File: config.mk
export PLATFORM = asap7
export DESIGN_NAME = multicycle_control_flat
export DESIGN_NICKNAME = d
export VERILOG_FILES = /design/src/rtl/multicycle_control_if.sv /design/src/rtl/multicycle_control.sv /design/src/flat_wrapper.sv
export SDC_FILE = /design/constraint.sdc
export NUM_CORES = 1
export LEC_CHECK = 0
export BUFFER_PORTS_ARGS = -buffer_cell BUFx2_ASAP7_75t_R
export CAP_MARGIN = 20
export CELL_PAD_IN_SITES_DETAIL_PLACEMENT = 1
export CELL_PAD_IN_SITES_GLOBAL_PLACEMENT = 1
export CORE_MARGIN = 1.2
export CORE_UTILIZATION = 35
export CORNER = BC
export DETAILED_ROUTE_END_ITERATION = 8
export PLACE_DENSITY = 0.88
export REMOVE_ABC_BUFFERS = 1
export SYNTH_ARGS = -nofsm -noshare
export SYNTH_HDL_FRONTEND = slang
export SYNTH_SLANG_ARGS = --single-unit
File: constraint.sdc
# times in ps, capacitances in fF
create_clock -name clk -period 180 [get_ports clk]
set_clock_uncertainty 10 [all_clocks]
set_input_delay 36 -clock clk [delete_from_list [all_inputs] [get_ports clk]]
set_output_delay 36 -clock clk [all_outputs]
set_load 2 [all_outputs]
File: src/rtl/multicycle_control_if.sv
// Control bus between the multicycle MIPS main control FSM and its datapath.
// The controller drives every control line. The datapath supplies the
// instruction opcode and the memory completion strobe.
interface multicycle_control_if;
    logic [5:0] opcode;
    logic       mem_ready;
    logic       IorD;
    logic       MemRead;
    logic       MemWrite;
    logic       IRWrite;
    logic       MemtoReg;
    logic       RegDst;
    logic       RegWrite;
    logic       PCWrite;
    logic       PCWriteCond;
    logic       BranchNE;
    logic [1:0] PCSource;
    logic       ALUSrcA;
    logic [1:0] ALUSrcB;
    logic [2:0] ALUOp;
    logic       ZeroExt;
    logic       LuiSel;
    logic       illegal_op;
    logic [3:0] state;

    modport master (
        input  opcode, mem_ready,
        output IorD, MemRead, MemWrite, IRWrite, MemtoReg, RegDst, RegWrite,
               PCWrite, PCWriteCond, BranchNE, PCSource, ALUSrcA, ALUSrcB,
               ALUOp, ZeroExt, LuiSel, illegal_op, state
    );

    modport slave (
        output opcode, mem_ready,
        input  IorD, MemRead, MemWrite, IRWrite, MemtoReg, RegDst, RegWrite,
               PCWrite, PCWriteCond, BranchNE, PCSource, ALUSrcA, ALUSrcB,
               ALUOp, ZeroExt, LuiSel, illegal_op, state
    );
endinterface

File: src/rtl/multicycle_control.sv
// Main control FSM for the multicycle MIPS datapath.
// Steps each instruction through fetch/decode/execute/memory/write-back and
// drives the datapath controls combinationally from the state, the latched
// opcode and mem_ready. All controls read 0 while rst_n is low.
// Build option: define MULTICYCLE_LUI_EN to decode LUI (6'h0F); otherwise
// LUI is treated as an illegal opcode and LuiSel stays 0.
module multicycle_control (
    input  logic                       clk,
    input  logic                       rst_n,
    multicycle_control_if.master       bus
);

    localparam logic [5:0] OP_R    = 6'h00;
    localparam logic [5:0] OP_J    = 6'h02;
    localparam logic [5:0] OP_BEQ  = 6'h04;
    localparam logic [5:0] OP_BNE  = 6'h05;
    localparam logic [5:0] OP_ADDI = 6'h08;
    localparam logic [5:0] OP_ANDI = 6'h0C;
    localparam logic [5:0] OP_LW   = 6'h23;
    localparam logic [5:0] OP_SW   = 6'h2B;
`ifdef MULTICYCLE_LUI_EN
    localparam logic [5:0] OP_LUI  = 6'h0F;
`endif

    typedef enum logic [3:0] {
        S_FETCH  = 4'd0,
        S_DECODE = 4'd1,
        S_MEMADR = 4'd2,
        S_MEMRD  = 4'd3,
        S_MEMWB  = 4'd4,
        S_MEMWR  = 4'd5,
        S_RTEXEC = 4'd6,
        S_RTWB   = 4'd7,
        S_BRANCH = 4'd8,
        S_IEXEC  = 4'd9,
        S_IWB    = 4'd10,
        S_JUMP   = 4'd11
    } state_e;

    state_e     state_q, state_d;
    logic [5:0] op_q, op_d;
    logic       lui_sel_c;

    // LUI selection only exists when the feature is built in
`ifdef MULTICYCLE_LUI_EN
    assign lui_sel_c = (op_q == OP_LUI);
`else
    assign lui_sel_c = 1'b0;
`endif

    // Next-state logic; opcode is captured as DECODE is left
    always_comb begin
        state_d = S_FETCH;
        op_d    = op_q;
        case (state_q)
            S_FETCH:  state_d = bus.mem_ready ? S_DECODE : S_FETCH;
            S_DECODE: begin
                op_d = bus.opcode;
                case (bus.opcode)
                    OP_LW, OP_SW:     state_d = S_MEMADR;
                    OP_R:             state_d = S_RTEXEC;
                    OP_BEQ, OP_BNE:   state_d = S_BRANCH;
                    OP_ADDI, OP_ANDI: state_d = S_IEXEC;
`ifdef MULTICYCLE_LUI_EN
                    OP_LUI:           state_d = S_IEXEC;
`endif
                    OP_J:             state_d = S_JUMP;
                    default:          state_d = S_FETCH;
                endcase
            end
            S_MEMADR: state_d = (op_q == OP_SW) ? S_MEMWR : S_MEMRD;
            S_MEMRD:  state_d = bus.mem_ready ? S_MEMWB : S_MEMRD;
            S_MEMWR:  state_d = bus.mem_ready ? S_FETCH : S_MEMWR;
            S_RTEXEC: state_d = S_RTWB;
            S_IEXEC:  state_d = S_IWB;
            default:  state_d = S_FETCH;
        endcase
    end

    // State and latched opcode registers
    always_ff @(posedge clk or negedge rst_n) begin
        if (!rst_n) begin
            state_q <= S_FETCH;
            op_q    <= 6'h00;
        end else begin
            state_q <= state_d;
            op_q    <= op_d;
        end
    end

    // Per-state control decode; everything is held at 0 during reset
    always_comb begin
        bus.IorD        = 1'b0;
        bus.MemRead     = 1'b0;
        bus.MemWrite    = 1'b0;
        bus.IRWrite     = 1'b0;
        bus.MemtoReg    = 1'b0;
        bus.RegDst      = 1'b0;
        bus.RegWrite    = 1'b0;
        bus.PCWrite     = 1'b0;
        bus.PCWriteCond = 1'b0;
        bus.BranchNE    = 1'b0;
        bus.PCSource    = 2'b00;
        bus.ALUSrcA     = 1'b0;
        bus.ALUSrcB     = 2'b00;
        bus.ALUOp       = 3'b000;
        bus.ZeroExt     = 1'b0;
        bus.LuiSel      = 1'b0;
        bus.illegal_op  = 1'b0;
        if (rst_n) begin
            case (state_q)
                S_FETCH: begin
                    bus.MemRead = 1'b1;
                    bus.ALUSrcB = 2'b01;
                    bus.ALUOp   = 3'b010;
                    bus.IRWrite = bus.mem_ready;
                    bus.PCWrite = bus.mem_ready;
                end
                S_DECODE: begin
                    bus.ALUSrcB = 2'b11;
                    bus.ALUOp   = 3'b010;
                    // An opcode that leaves DECODE straight to FETCH is unknown
                    bus.illegal_op = (state_d == S_FETCH);
                end
                S_MEMADR: begin
                    bus.ALUSrcA = 1'b1;
                    bus.ALUSrcB = 2'b10;
                    bus.ALUOp   = 3'b010;
                end
                S_MEMRD: begin
                    bus.MemRead = 1'b1;
                    bus.IorD    = 1'b1;
                end
                S_MEMWB: begin
                    bus.RegWrite = 1'b1;
                    bus.MemtoReg = 1'b1;
                end
                S_MEMWR: begin
                    bus.MemWrite = 1'b1;
                    bus.IorD     = 1'b1;
                end
                S_RTEXEC: bus.ALUSrcA = 1'b1;
                S_RTWB: begin
                    bus.RegWrite = 1'b1;
                    bus.RegDst   = 1'b1;
                end
                S_BRANCH: begin
                    bus.ALUSrcA     = 1'b1;
                    bus.ALUOp       = 3'b001;
                    bus.PCWriteCond = 1'b1;
                    bus.PCSource    = 2'b01;
                    bus.BranchNE    = (op_q == OP_BNE);
                end
                S_IEXEC: begin
                    bus.ALUSrcA = 1'b1;
                    bus.ALUSrcB = 2'b10;
                    bus.ZeroExt = (op_q == OP_ANDI);
                    bus.LuiSel  = lui_sel_c;
                    if (op_q == OP_ADDI)      bus.ALUOp = 3'b011;
                    else if (op_q == OP_ANDI) bus.ALUOp = 3'b100;
                    else                      bus.ALUOp = 3'b010;
                end
                S_IWB: begin
                    bus.RegWrite = 1'b1;
                    bus.ZeroExt  = (op_q == OP_ANDI);
                    bus.LuiSel   = lui_sel_c;
                end
                S_JUMP: begin
                    bus.PCWrite  = 1'b1;
                    bus.PCSource = 2'b10;
                end
                default: ;
            endcase
        end
    end

    assign bus.state = rst_n ? state_q : 4'd0;

endmodule
File: src/flat_wrapper.sv
// flat-port wrapper written by rule: the top's interface ports become plain ports
module multicycle_control_flat 
  (clk, rst_n, bus_opcode, bus_mem_ready, bus_IorD, bus_MemRead, bus_MemWrite, bus_IRWrite, bus_MemtoReg, bus_RegDst, bus_RegWrite, bus_PCWrite, bus_PCWriteCond, bus_BranchNE, bus_PCSource, bus_ALUSrcA, bus_ALUSrcB, bus_ALUOp, bus_ZeroExt, bus_LuiSel, bus_illegal_op, bus_state);
  multicycle_control_if bus_i ();
  input  logic clk;
  input  logic rst_n;
  input wire logic [$bits(bus_i.opcode)-1:0] bus_opcode;
  input wire logic [$bits(bus_i.mem_ready)-1:0] bus_mem_ready;
  output wire logic [$bits(bus_i.IorD)-1:0] bus_IorD;
  output wire logic [$bits(bus_i.MemRead)-1:0] bus_MemRead;
  output wire logic [$bits(bus_i.MemWrite)-1:0] bus_MemWrite;
  output wire logic [$bits(bus_i.IRWrite)-1:0] bus_IRWrite;
  output wire logic [$bits(bus_i.MemtoReg)-1:0] bus_MemtoReg;
  output wire logic [$bits(bus_i.RegDst)-1:0] bus_RegDst;
  output wire logic [$bits(bus_i.RegWrite)-1:0] bus_RegWrite;
  output wire logic [$bits(bus_i.PCWrite)-1:0] bus_PCWrite;
  output wire logic [$bits(bus_i.PCWriteCond)-1:0] bus_PCWriteCond;
  output wire logic [$bits(bus_i.BranchNE)-1:0] bus_BranchNE;
  output wire logic [$bits(bus_i.PCSource)-1:0] bus_PCSource;
  output wire logic [$bits(bus_i.ALUSrcA)-1:0] bus_ALUSrcA;
  output wire logic [$bits(bus_i.ALUSrcB)-1:0] bus_ALUSrcB;
  output wire logic [$bits(bus_i.ALUOp)-1:0] bus_ALUOp;
  output wire logic [$bits(bus_i.ZeroExt)-1:0] bus_ZeroExt;
  output wire logic [$bits(bus_i.LuiSel)-1:0] bus_LuiSel;
  output wire logic [$bits(bus_i.illegal_op)-1:0] bus_illegal_op;
  output wire logic [$bits(bus_i.state)-1:0] bus_state;
  assign bus_i.opcode = bus_opcode;
  assign bus_i.mem_ready = bus_mem_ready;
  assign bus_IorD = bus_i.IorD;
  assign bus_MemRead = bus_i.MemRead;
  assign bus_MemWrite = bus_i.MemWrite;
  assign bus_IRWrite = bus_i.IRWrite;
  assign bus_MemtoReg = bus_i.MemtoReg;
  assign bus_RegDst = bus_i.RegDst;
  assign bus_RegWrite = bus_i.RegWrite;
  assign bus_PCWrite = bus_i.PCWrite;
  assign bus_PCWriteCond = bus_i.PCWriteCond;
  assign bus_BranchNE = bus_i.BranchNE;
  assign bus_PCSource = bus_i.PCSource;
  assign bus_ALUSrcA = bus_i.ALUSrcA;
  assign bus_ALUSrcB = bus_i.ALUSrcB;
  assign bus_ALUOp = bus_i.ALUOp;
  assign bus_ZeroExt = bus_i.ZeroExt;
  assign bus_LuiSel = bus_i.LuiSel;
  assign bus_illegal_op = bus_i.illegal_op;
  assign bus_state = bus_i.state;
  multicycle_control u_core (.clk(clk), .rst_n(rst_n), .bus(bus_i));
endmodule
==> results of run 1 <==
[power by group through the flow]
| stage | registers, mW | logic [mW] | clock network [mW] |
|---|---|---|---|
| after floorplan | 0.182 | 0.244 | 0 |
| after global placement | 0.154 | 0.456 | 0 |
| after detailed placement | 0.155 | 0.466 | 0 |
| after CTS | 0.153 | 0.524 | 0.0506 |
| after global routing | 0.154 | 0.620 | 0.0534 |
| final | 0.153 | 0.596 | 0.0500 |
[placed cells by master (no fill, tap or decap), types with 7 or more instances in the layout]
cell type,instances
AND2x2,8
AND2x4,8
AO21x1,15
BUFx2,12
BUFx3,50
BUFx6f,22
DFFASRHQNx1,10
INVx1,7
NOR2x1,7
TIEHIx1,10
[sequential cells by signal, indices dropped and copies added, names as in the netlist]
name            flops
u_core.op_q         6
u_core.state_q      4
[layout make-up]
cell class | instances | area share
Sequential cell | 10 | 0.1598
Timing Repair Buffer | 81 | 0.3473
Tie cell | 11 | 0.02028
Inverter | 12 | 0.02704
Multi-Input combinational cell | 83 | 0.3823
Clock buffer | 3 | 0.009219
Tap cell | 44 | 0.05409
[worst paths after layout]
| kind | depth (start not counted) | slack [ps] | startpoint | endpoint |
|---|---|---|---|---|
| worst max register to register | 6 | -0.02 | u_core.state_q[2] | u_core.state_q[2] |
| worst min register to register | 3 | 54 | u_core.op_q[2] | u_core.op_q[2] |
| worst max-delay path | 5 | -48 | u_core.state_q[2] | bus_PCWrite |
| min in group clk | 2 | 12 | bus_opcode[4] | u_core.op_q[4] |
| max in group asynchronous | 2 | 133 | rst_n | u_core.state_q[2] |
| worst min-delay path | 2 | 11 | rst_n | u_core.op_q[4] |
[routing by layer]
| layer | GRT usage | wire length [um] |
|---|---|---|
| M2 | 0.1484 | 175 |
| M3 | 0.1734 | 257 |
| M4 | 0.02124 | 37 |
| M5 | 0.01078 | 7 |
| M6 | 0 | 0 |
| M7 | 0 | 0 |
[stage by stage]
step / hold WS [ps] / TNS [ps]
global placement: 42.49 / -65.24
floorplan: 9.097 / -156.1
detailed placement: 42.74 / -93.54
CTS: 8.025 / -699.9
global route: 9.735 / -822.4
finish: 10.71 / -711.9
[cell families after synthesis]
group / after synthesis / synth area share
and+or+nand+nor: 52 / 0.3753
buffers and inverters: 19 / 0.09328
DFF: 10 / 0.2820
AOI/OAI and AO/OA: 31 / 0.2430
other: 2 / 0.006508
[synthesized netlist by cell type (2+ instances only)]
cell	number	area, um^2
OR3x1	4	0.3499
AND3x4	2	0.4082
DFFASRHQNx1	10	3.791
NAND2x1	3	0.2624
INVx3	2	0.1458
OR4x1	3	0.3062
INVx2	2	0.1166
NOR2x1	8	0.6998
AO32x1	2	0.2333
BUFx2	4	0.2916
INVx1	8	0.3499
OA21x2	5	0.5103
AND4x2	2	0.2333
AO21x1	15	1.312
AND5x1	2	0.2333
AND4x1	2	0.2041
AND2x2	16	1.400
OA211x2	3	0.3499
AND3x1	7	0.6124
[repair_timing]
action,in CTS,in global routing
pin swaps,8,11
hold buffers,0,0
setup buffers,5,9
setup endpoints to repair,25,26
resized for setup,45,27
==> flow_metrics.env, run 1 <==
export IMPL_placementRows=22
export IMPL_clk_latency_ps=29
export IMPL_cts_buffers=3
export IMPL_finalNonFillerCells=244
export IMPL_first_global_vias=1471
export IMPL_sequentialPowerShare=0.191
export IMPL_globalplace_congestion=0.4967
export IMPL_port_buffers=32
export IMPL_drt_iter0_drc=25
export IMPL_powerDensity_nw_per_um2=33660
export IMPL_endpoint_kind="primary output"
export IMPL_die_y_um=8.597
export IMPL_arrival_ps=182
export IMPL_grt_pass1_wl_um=719
export IMPL_grt_ovfl_total=0
export IMPL_dp_cells=229
export IMPL_timing_final_ws_setup_ps=-47.99
export IMPL_critPathLaunchType="flop"
export IMPL_wl_um=477
export IMPL_cts_root_buf="BUFx2"
export IMPL_die_width_um=8.597
export IMPL_multi_input_area_um2=9.069
export IMPL_diodes=0
export IMPL_die_area_um2=73.91
export IMPL_slowest_stage="DFFASRHQNx1"
export IMPL_final_nets=211
export IMPL_fin_area_um2=23.72
export IMPL_max_freq_mhz=4386
export IMPL_critPathMaxFanout=4
export IMPL_grt_start_max_net_pins=13
export IMPL_cts_tree="built"
export IMPL_dp_slack_ps=-17.00
export IMPL_rsz0062_at_grt="yes"
export IMPL_timing_hold_violations_final=0
export IMPL_postSynthCellCount=114
export IMPL_period_share=1.267
export IMPL_viasPerCell=6.070
export IMPL_cpMostUsedCell="BUFx3"
export IMPL_drv_slew=0
export IMPL_finalCoreUtilization=0.6545
export IMPL_combinationalPowerShare=0.746
export IMPL_yosys_most_used_dff="DFFASRHQNx1"
export IMPL_num_vias=1481
export IMPL_dpl_instance_area_um2=20.05
export IMPL_holdCritPathClass="in2async"
export IMPL_failed_checks="negative setup slack"
export IMPL_routedWlPerCell_um=1.955
export IMPL_h_tree_depth=1
export IMPL_clockBufferDepth=2
export IMPL_yosys_warnings=1
export IMPL_max_cap_violations=0
export IMPL_design_portCount=34
export IMPL_ir_drop_v=0.008351
export IMPL_p_leak_nw=18.10
export IMPL_critPathTopFamily="flip-flops"
export IMPL_ys_seq_area_frac=0.2820
export IMPL_crit_path_cell_trace="BUFx3, AND3x1, AND4x2, AO21x2, BUFx3"
export IMPL_swShare=0.4034
export IMPL_postSynthAreaPerCell_um2=0.1179
export IMPL_clk_pin_slew_worst_paths_ps=14
export IMPL_register_area_um2=3.791
export IMPL_nFillCells=312
export IMPL_p_sw_uw=322.0
export IMPL_p_total_uw=798.4
export IMPL_start_util=0.3709
export IMPL_drc=0
export IMPL_internal_power_uw=476.3
export IMPL_cp_required_ps=134
export IMPL_area_growth_pct=76.46
export IMPL_antenna_left=0
export IMPL_track_usage=0.07446
export IMPL_fp_coreArea_um2=36.25
export IMPL_slowest_delay_ps=56
export IMPL_setup_violations=23
export IMPL_clkPwrFrac=0.063
export IMPL_async_flop_share=1.000
export IMPL_dr_pass1_iters=2
export IMPL_slew_headroom=0.8706
export IMPL_critPathKind="reg2out"
export IMPL_tightest_slew_ps=41.39
export IMPL_dp_hpwl_um=339.9
export IMPL_synth_seq_cells=10
export IMPL_status="finished with violations"
export IMPL_fin_crit_ps=228.0
export IMPL_syn_area_um2=13.44
export IMPL_ys_types=33
export IMPL_crit_buf_inv=2
export IMPL_drive_gt1_frac=0.6250
export IMPL_clkSinkCount=10
No activity file was read; power rests on OpenSTA's default activity.
==> run 2: changes to the inputs <==
--- a/config.mk
+++ b/config.mk
@@ -5,12 +5,13 @@
 export SDC_FILE = /design/constraint.sdc
 export NUM_CORES = 1
 export LEC_CHECK = 0
+export ABC_AREA = 1
 export BUFFER_PORTS_ARGS = -buffer_cell BUFx2_ASAP7_75t_R
 export CAP_MARGIN = 20
 export CELL_PAD_IN_SITES_DETAIL_PLACEMENT = 1
 export CELL_PAD_IN_SITES_GLOBAL_PLACEMENT = 1
 export CORE_MARGIN = 1.2
-export CORE_UTILIZATION = 35
+export CORE_UTILIZATION = 36
 export CORNER = BC
 export DETAILED_ROUTE_END_ITERATION = 8
 export PLACE_DENSITY = 0.88
==> run 2 against run 1 <==
The run still ends with negative setup slack unresolved. First-iteration DRC count decreased by 40%. Via count is 10% higher. Register-to-register slack got worse by 12 ps. Design area rose by 18%. Final cell count increased by 17%. Non-clock buffer count up 10. Sequential power increased by 3%. Worst setup slack worse by 22 ps. Die area grew 12%. Synthesized cell count up 25%. Sequential share of layout area shrank 2.4 points. Largest cell class unchanged. Largest power group unchanged.
==> flow_metrics.env, run 2 <==
export IMPL_status="finished with violations"
export IMPL_failed_checks="negative setup slack"
export IMPL_layout_common_cells="58 x BUFx3, 19 x BUFx6f, 17 x NOR2x1, 16 x NOR2x2, 15 x BUFx2"
export IMPL_setup_tns_final_ps=-1127
export IMPL_drt_iter0_drc=15
export IMPL_grt_start_max_net_pins=17
export IMPL_ir_drop_v=0.005184
export IMPL_viasPerCell=5.706
export IMPL_ctsHoldBuffers=0
export IMPL_p_leak_nw=20.03
export IMPL_critPathKind="reg2out"
export IMPL_h_tree_depth=1
export IMPL_rsz0062_at_grt="yes"
export IMPL_layout_commonest_cell="BUFx3"
export IMPL_routedWlPerCell_um=2.031
export IMPL_top_regs="u_core.op_q (6), u_core.state_q (4)"
export IMPL_swShare=0.4363
export IMPL_postSynthCellCount=142
export IMPL_netlist_area_leader_share=0.2344
export IMPL_drv_slew=0
export IMPL_finalNonFillerCells=286
export IMPL_synth_area_leader_cell="DFFASRHQNx1"
export IMPL_top_register="u_core.op_q"
export IMPL_first_global_vias=1656
export IMPL_design_portCount=34
export IMPL_drive_gt1_frac=0.5882
export IMPL_arrival_ps=204
export IMPL_cts_root_buf="BUFx2"
export IMPL_powerDensity_nw_per_um2=36980
export IMPL_endpoint_kind="primary output"
export IMPL_dp_cells=269
export IMPL_cts_tree="built"
export IMPL_dp_hpwl_um=373.1
export IMPL_start_util=0.3757
export IMPL_fin_area_um2=27.98
export IMPL_dp_slack_ps=-31.45
export IMPL_die_area_um2=82.83
export IMPL_netlist_top_cells_area="DFFASRHQNx1 23%, NOR2x1 16%, NAND2x1 6.5%"
export IMPL_tightest_slew_ps=44.23
export IMPL_dpl_instance_area_um2=23.68
export IMPL_worst_r2r_path_depth=7
export IMPL_diodes=0
export IMPL_p_sw_uw=451.5
export IMPL_p_total_mw=1.035
export IMPL_critPathMaxFanout=3
export IMPL_finalCoreUtilization=0.6501
export IMPL_yosys_top_cells_count="30 x NOR2x1, 15 x INVx1, 12 x NAND2x1"
export IMPL_drc=0
export IMPL_num_vias=1632
export IMPL_port_buffers=32
export IMPL_die_y_um=9.101
export IMPL_critPathLaunchType="flop"
export IMPL_timing_final_ws_setup_ps=-69.59
export IMPL_grt_pass1_wl_um=798
export IMPL_yosys_most_used_dff="DFFASRHQNx1"
export IMPL_dr_pass1_iters=4
export IMPL_wl_um=581
export IMPL_timing_hold_violations_final=0
export IMPL_cp_required_ps=134
export IMPL_period_share=1.387
export IMPL_clockBufferDepth=2
export IMPL_clkSinkCount=10
export IMPL_yosys_warnings=1
export IMPL_setup_violations=30
export IMPL_die_width_um=9.101
export IMPL_ys_types=30
export IMPL_fp_coreArea_um2=43.04
export IMPL_fin_hold_ws_ps=4.440
export IMPL_clkPwrFrac=0.076
export IMPL_largest_reg_flops=6
export IMPL_placementRows=24
export IMPL_holdCritPathClass="in2async"
export IMPL_ff2ff_setup_slack_ps=-12
export IMPL_sequentialPowerShare=0.151
export IMPL_clk_latency_ps=30
export IMPL_clk_pin_slew_worst_paths_ps=15
export IMPL_track_usage=0.07899
export IMPL_r2r_start="u_core.state_q[2]"
export IMPL_area_growth_pct=73.04
export IMPL_slew_headroom=0.8618
export IMPL_async_flop_share=1.000
export IMPL_combinationalPowerShare=0.773
export IMPL_cts_buffers=3
export IMPL_syn_area_um2=16.17
export IMPL_max_cap_violations=0
export IMPL_max_freq_mhz=4007
export IMPL_r2r_end="u_core.op_q[5]"
export IMPL_globalplace_congestion=0.5053
export IMPL_fin_crit_ps=249.6
export IMPL_final_nets=248
export IMPL_internal_power_uw=583.2
export IMPL_antenna_left=0
export IMPL_postSynthAreaPerCell_um2=0.1139
export IMPL_grt_ovfl_total=0
export IMPL_synth_seq_cells=10
export IMPL_ys_seq_area_frac=0.2344
export IMPL_synthMostInstantiatedCell="NOR2x1"
-- run 2: metal layers --
| layer | vias to the layer above | global-route usage | wire [um] |
|---|---|---|---|
| M5 | 0 | 0.03511 | 30 |
| M6 | 0 | 0 | 0 |
| M4 | 27 | 0.01633 | 42 |
| M3 | 78 | 0.1864 | 310 |
| M1 | 627 | - | - |
| M7 | - | 0 | 0 |
| M2 | 900 | 0.1404 | 198 |
-- run 2: critical path: stages (launching register included) --
cell and delay (ps):
DFFASRHQNx1 59, NAND2x2 26, NOR2x2 17, NAND2x1 14, NAND2x1 9, NOR2x1 13, NAND2x1 12, NOR2x2 8
BUFx3 14
-- run 2: layout make-up --
type / count / area (um^2)
Clock buffer: 4 / 0.3937
Tie cell: 11 / 0.4811
Tap cell: 48 / 1.400
Sequential cell: 10 / 3.791
Timing Repair Buffer: 91 / 9.244
Multi-Input combinational cell: 101 / 11.50
Inverter: 21 / 1.166
Fill cell: 340 / 15.06
-- run 2: how the worst max path moves through the flow --
| stage | from | endpoint | slack [ps] | cells past startpoint |
|---|---|---|---|---|
| floorplan | u_core.state_q[2] | bus_illegal_op | -49 | 7 |
| global placement | u_core.state_q[2] | bus_illegal_op | -30 | 8 |
| detailed placement | u_core.state_q[0] | bus_illegal_op | -31 | 8 |
| CTS | u_core.state_q[2] | bus_illegal_op | -67 | 8 |
| global route | u_core.state_q[2] | bus_illegal_op | -78 | 8 |
| finish | u_core.state_q[2] | bus_illegal_op | -70 | 8 |
-- run 2: repair_timing --
| item | CTS | global route |
|---|---|---|
| hold endpoints to repair | 0 | 0 |
| pin swaps | 12 | 13 |
| endpoints found under the setup margin | 30 | 31 |
| cloned | 0 | 1 |
| resized for setup | 43 | 34 |
| setup buffers | 7 | 9 |
-- run 2: power groups by stage --
stage | Sequential (mW) | Combinational, mW | Clock (mW)
2_1_floorplan | 0.188 | 0.317 | 0
3_3_place_gp | 0.156 | 0.581 | 0
3_5_place_dp | 0.158 | 0.594 | 0
4_1_cts | 0.156 | 0.665 | 0.0786
5_1_grt | 0.158 | 0.827 | 0.0842
6_report | 0.157 | 0.800 | 0.0783
-- run 2: logic make-up (layout without fill, tap and decap cells) --
| family | Yosys count | in the layout | synth area share |
|---|---|---|---|
| compound gates | 23 | 23 | 0.1506 |
| buf+inv | 29 | 116 | 0.1172 |
| flops | 10 | 10 | 0.2344 |
| other cells | 2 | 11 | 0.005410 |
| simple gates | 78 | 78 | 0.4923 |
==> run 3: changes to the inputs <==
--- a/config.mk
+++ b/config.mk
@@ -10,7 +10,6 @@
 export CAP_MARGIN = 20
 export CELL_PAD_IN_SITES_DETAIL_PLACEMENT = 1
 export CELL_PAD_IN_SITES_GLOBAL_PLACEMENT = 1
-export CORE_MARGIN = 1.2
 export CORE_UTILIZATION = 36
 export CORNER = BC
 export DETAILED_ROUTE_END_ITERATION = 8
==> run 3 against run 2 <==
The flow still finishes with violations (negative setup slack). Maximum frequency grew 0.54%. Critical endpoint unchanged. Highest routed layer unchanged. Clock-buffer cell count is the same. Power shrank 6.7%. Final cell count shrank 0.35%. Flip-flop and latch count is the same. Critical path type unchanged. Worst hold slack gained 2.2 ps. Non-clock buffer count shrank 1. Critical path depth is the same. Clock power shrank 3.2%. Register-to-register slack is essentially flat.
==> flow_metrics.env, run 3 (synthesis results as in run 2) <==
export IMPL_fin_crit_ps=248.3
export IMPL_first_global_vias=1546
export IMPL_h_tree_depth=1
export IMPL_critPathLaunchType="flop"
export IMPL_area_growth_pct=68.80
export IMPL_num_vias=1571
export IMPL_dpl_instance_area_um2=23.79
export IMPL_max_cap_violations=0
export IMPL_port_buffers=32
export IMPL_period_share=1.379
export IMPL_max_freq_mhz=4028
export IMPL_placementRows=24
export IMPL_start_util=0.3757
export IMPL_design_portCount=34
export IMPL_holdCritPathClass="in2async"
export IMPL_die_area_um2=75.71
export IMPL_arrival_ps=202
export IMPL_globalplace_congestion=0.4991
export IMPL_r2r_start="u_core.state_q[2]"
export IMPL_final_nets=247
export IMPL_die_y_um=8.701
export IMPL_ctsHoldBuffers=0
export IMPL_tightest_slew_ps=44.99
export IMPL_layout_common_cells="59 x BUFx3, 23 x NOR2x1, 18 x BUFx2, 13 x INVx1, 12 x BUFx6f"
export IMPL_clockBufferDepth=2
export IMPL_timing_hold_violations_final=0
export IMPL_cp_required_ps=134
export IMPL_status="finished with violations"
export IMPL_failed_checks="negative setup slack"
export IMPL_slew_headroom=0.8594
export IMPL_fin_area_um2=27.29
export IMPL_diodes=0
export IMPL_grt_ovfl_total=0
export IMPL_dr_pass1_iters=4
export IMPL_drv_slew=0
export IMPL_critPathKind="reg2out"
export IMPL_ff2ff_setup_slack_ps=-10
export IMPL_antenna_left=0
export IMPL_layout_commonest_cell="BUFx3"
export IMPL_m4_usage=0.01459
export IMPL_top_regs="u_core.op_q (6), u_core.state_q (4)"
export IMPL_powerDensity_nw_per_um2=35380
export IMPL_clkSinkCount=10
export IMPL_track_usage=0.07338
export IMPL_cts_tree="built"
export IMPL_viasPerCell=5.512
export IMPL_setup_violations=25
export IMPL_wl_um=491
export IMPL_drc=0
export IMPL_top_register="u_core.op_q"
export IMPL_critPathMaxFanout=5
export IMPL_cts_root_buf="BUFx2"
export IMPL_drt_iter0_drc=15
export IMPL_drive_gt1_frac=0.5654
export IMPL_cts_buffers=3
export IMPL_dp_hpwl_um=376.5
export IMPL_r2r_end="u_core.state_q[0]"
export IMPL_grt_busiest_layer="M3"
export IMPL_endpoint_kind="primary output"
export IMPL_largest_reg_flops=6
export IMPL_p_leak_nw=18.93
export IMPL_clk_pin_slew_worst_paths_ps=14
export IMPL_clk_latency_ps=29
export IMPL_routedWlPerCell_um=1.723
export IMPL_ir_drop_v=0.005111
export IMPL_worst_r2r_path_depth=7
export IMPL_die_width_um=8.701
export IMPL_fin_hold_ws_ps=6.633
export IMPL_grt_pass1_wl_um=707
export IMPL_rsz0062_at_grt="yes"
export IMPL_use_m2=0.1449
export IMPL_fp_coreArea_um2=43.04
export IMPL_grt_start_max_net_pins=17
export IMPL_nFillCells=352
export IMPL_timing_final_ws_setup_ps=-68.26
export IMPL_grt_util_m3=0.1646
run 3: what timing repair did:
action | CTS | global route
resized for setup | 32 | 23
setup buffers | 8 | 5
pin swaps | 10 | 14
endpoints found under the setup margin | 31 | 31
run 3: metrics by stage:
step                power, mW  setup slack (ps)  instances  TNS [ps]  utilization
global route           0.9973            -77.10        285     -1286       0.6341
detailed placement     0.7513            -37.44        271    -431.1       0.5528
global placement       0.7363            -31.19        271    -346.3       0.5528
finish                 0.9656            -68.26        285     -1125       0.6341
CTS                    0.8963            -64.08        281     -1030       0.6003
floorplan              0.5051            -48.68        143    -109.9            -
run 3: final cells by class:
type                            count  area, um^2  share of cell area
Sequential cell                    10       3.791              0.1389
Clock buffer                        4      0.3937             0.01442
Tie cell                           11      0.4811             0.01763
Multi-Input combinational cell    101       11.50              0.4215
Inverter                           21       1.108             0.04060
Timing Repair Buffer               90       8.617              0.3157
Tap cell                           48       1.400             0.05128
run 3: worst max-delay path by stage:
stage / cells after the start / start / to / slack [ps]
after floorplan: 7 / u_core.state_q[2] / bus_illegal_op / -49
after global placement: 8 / u_core.state_q[0] / bus_illegal_op / -31
after detailed placement: 8 / u_core.state_q[2] / bus_illegal_op / -37
after CTS: 8 / u_core.state_q[1] / bus_illegal_op / -64
after global routing: 8 / u_core.state_q[2] / bus_illegal_op / -77
final: 8 / u_core.state_q[2] / bus_illegal_op / -68
run 3: worst max-delay path: stages, from the launching register on:
cell         delay (ps)
DFFASRHQNx1          58
BUFx3                21
BUFx6f               14
NAND2x1               8
OAI21x1              11
NOR2x1               16
NAND3x2              19
NOR2x2                8
BUFx3                14
run 3: power by group:
group,switching (mW),internal (mW),leakage (nW)
clock network,0.0288,0.0471,0.283
registers,0.0297,0.126,1.11
logic,0.361,0.372,17.5
run 3: layer usage:
layer  routed length, um  part of all wire
M6                     0                 0
M4                    39             0.079
M7                     0                 0
M3                   256              0.52
M2                   178              0.36
M5                    16             0.033
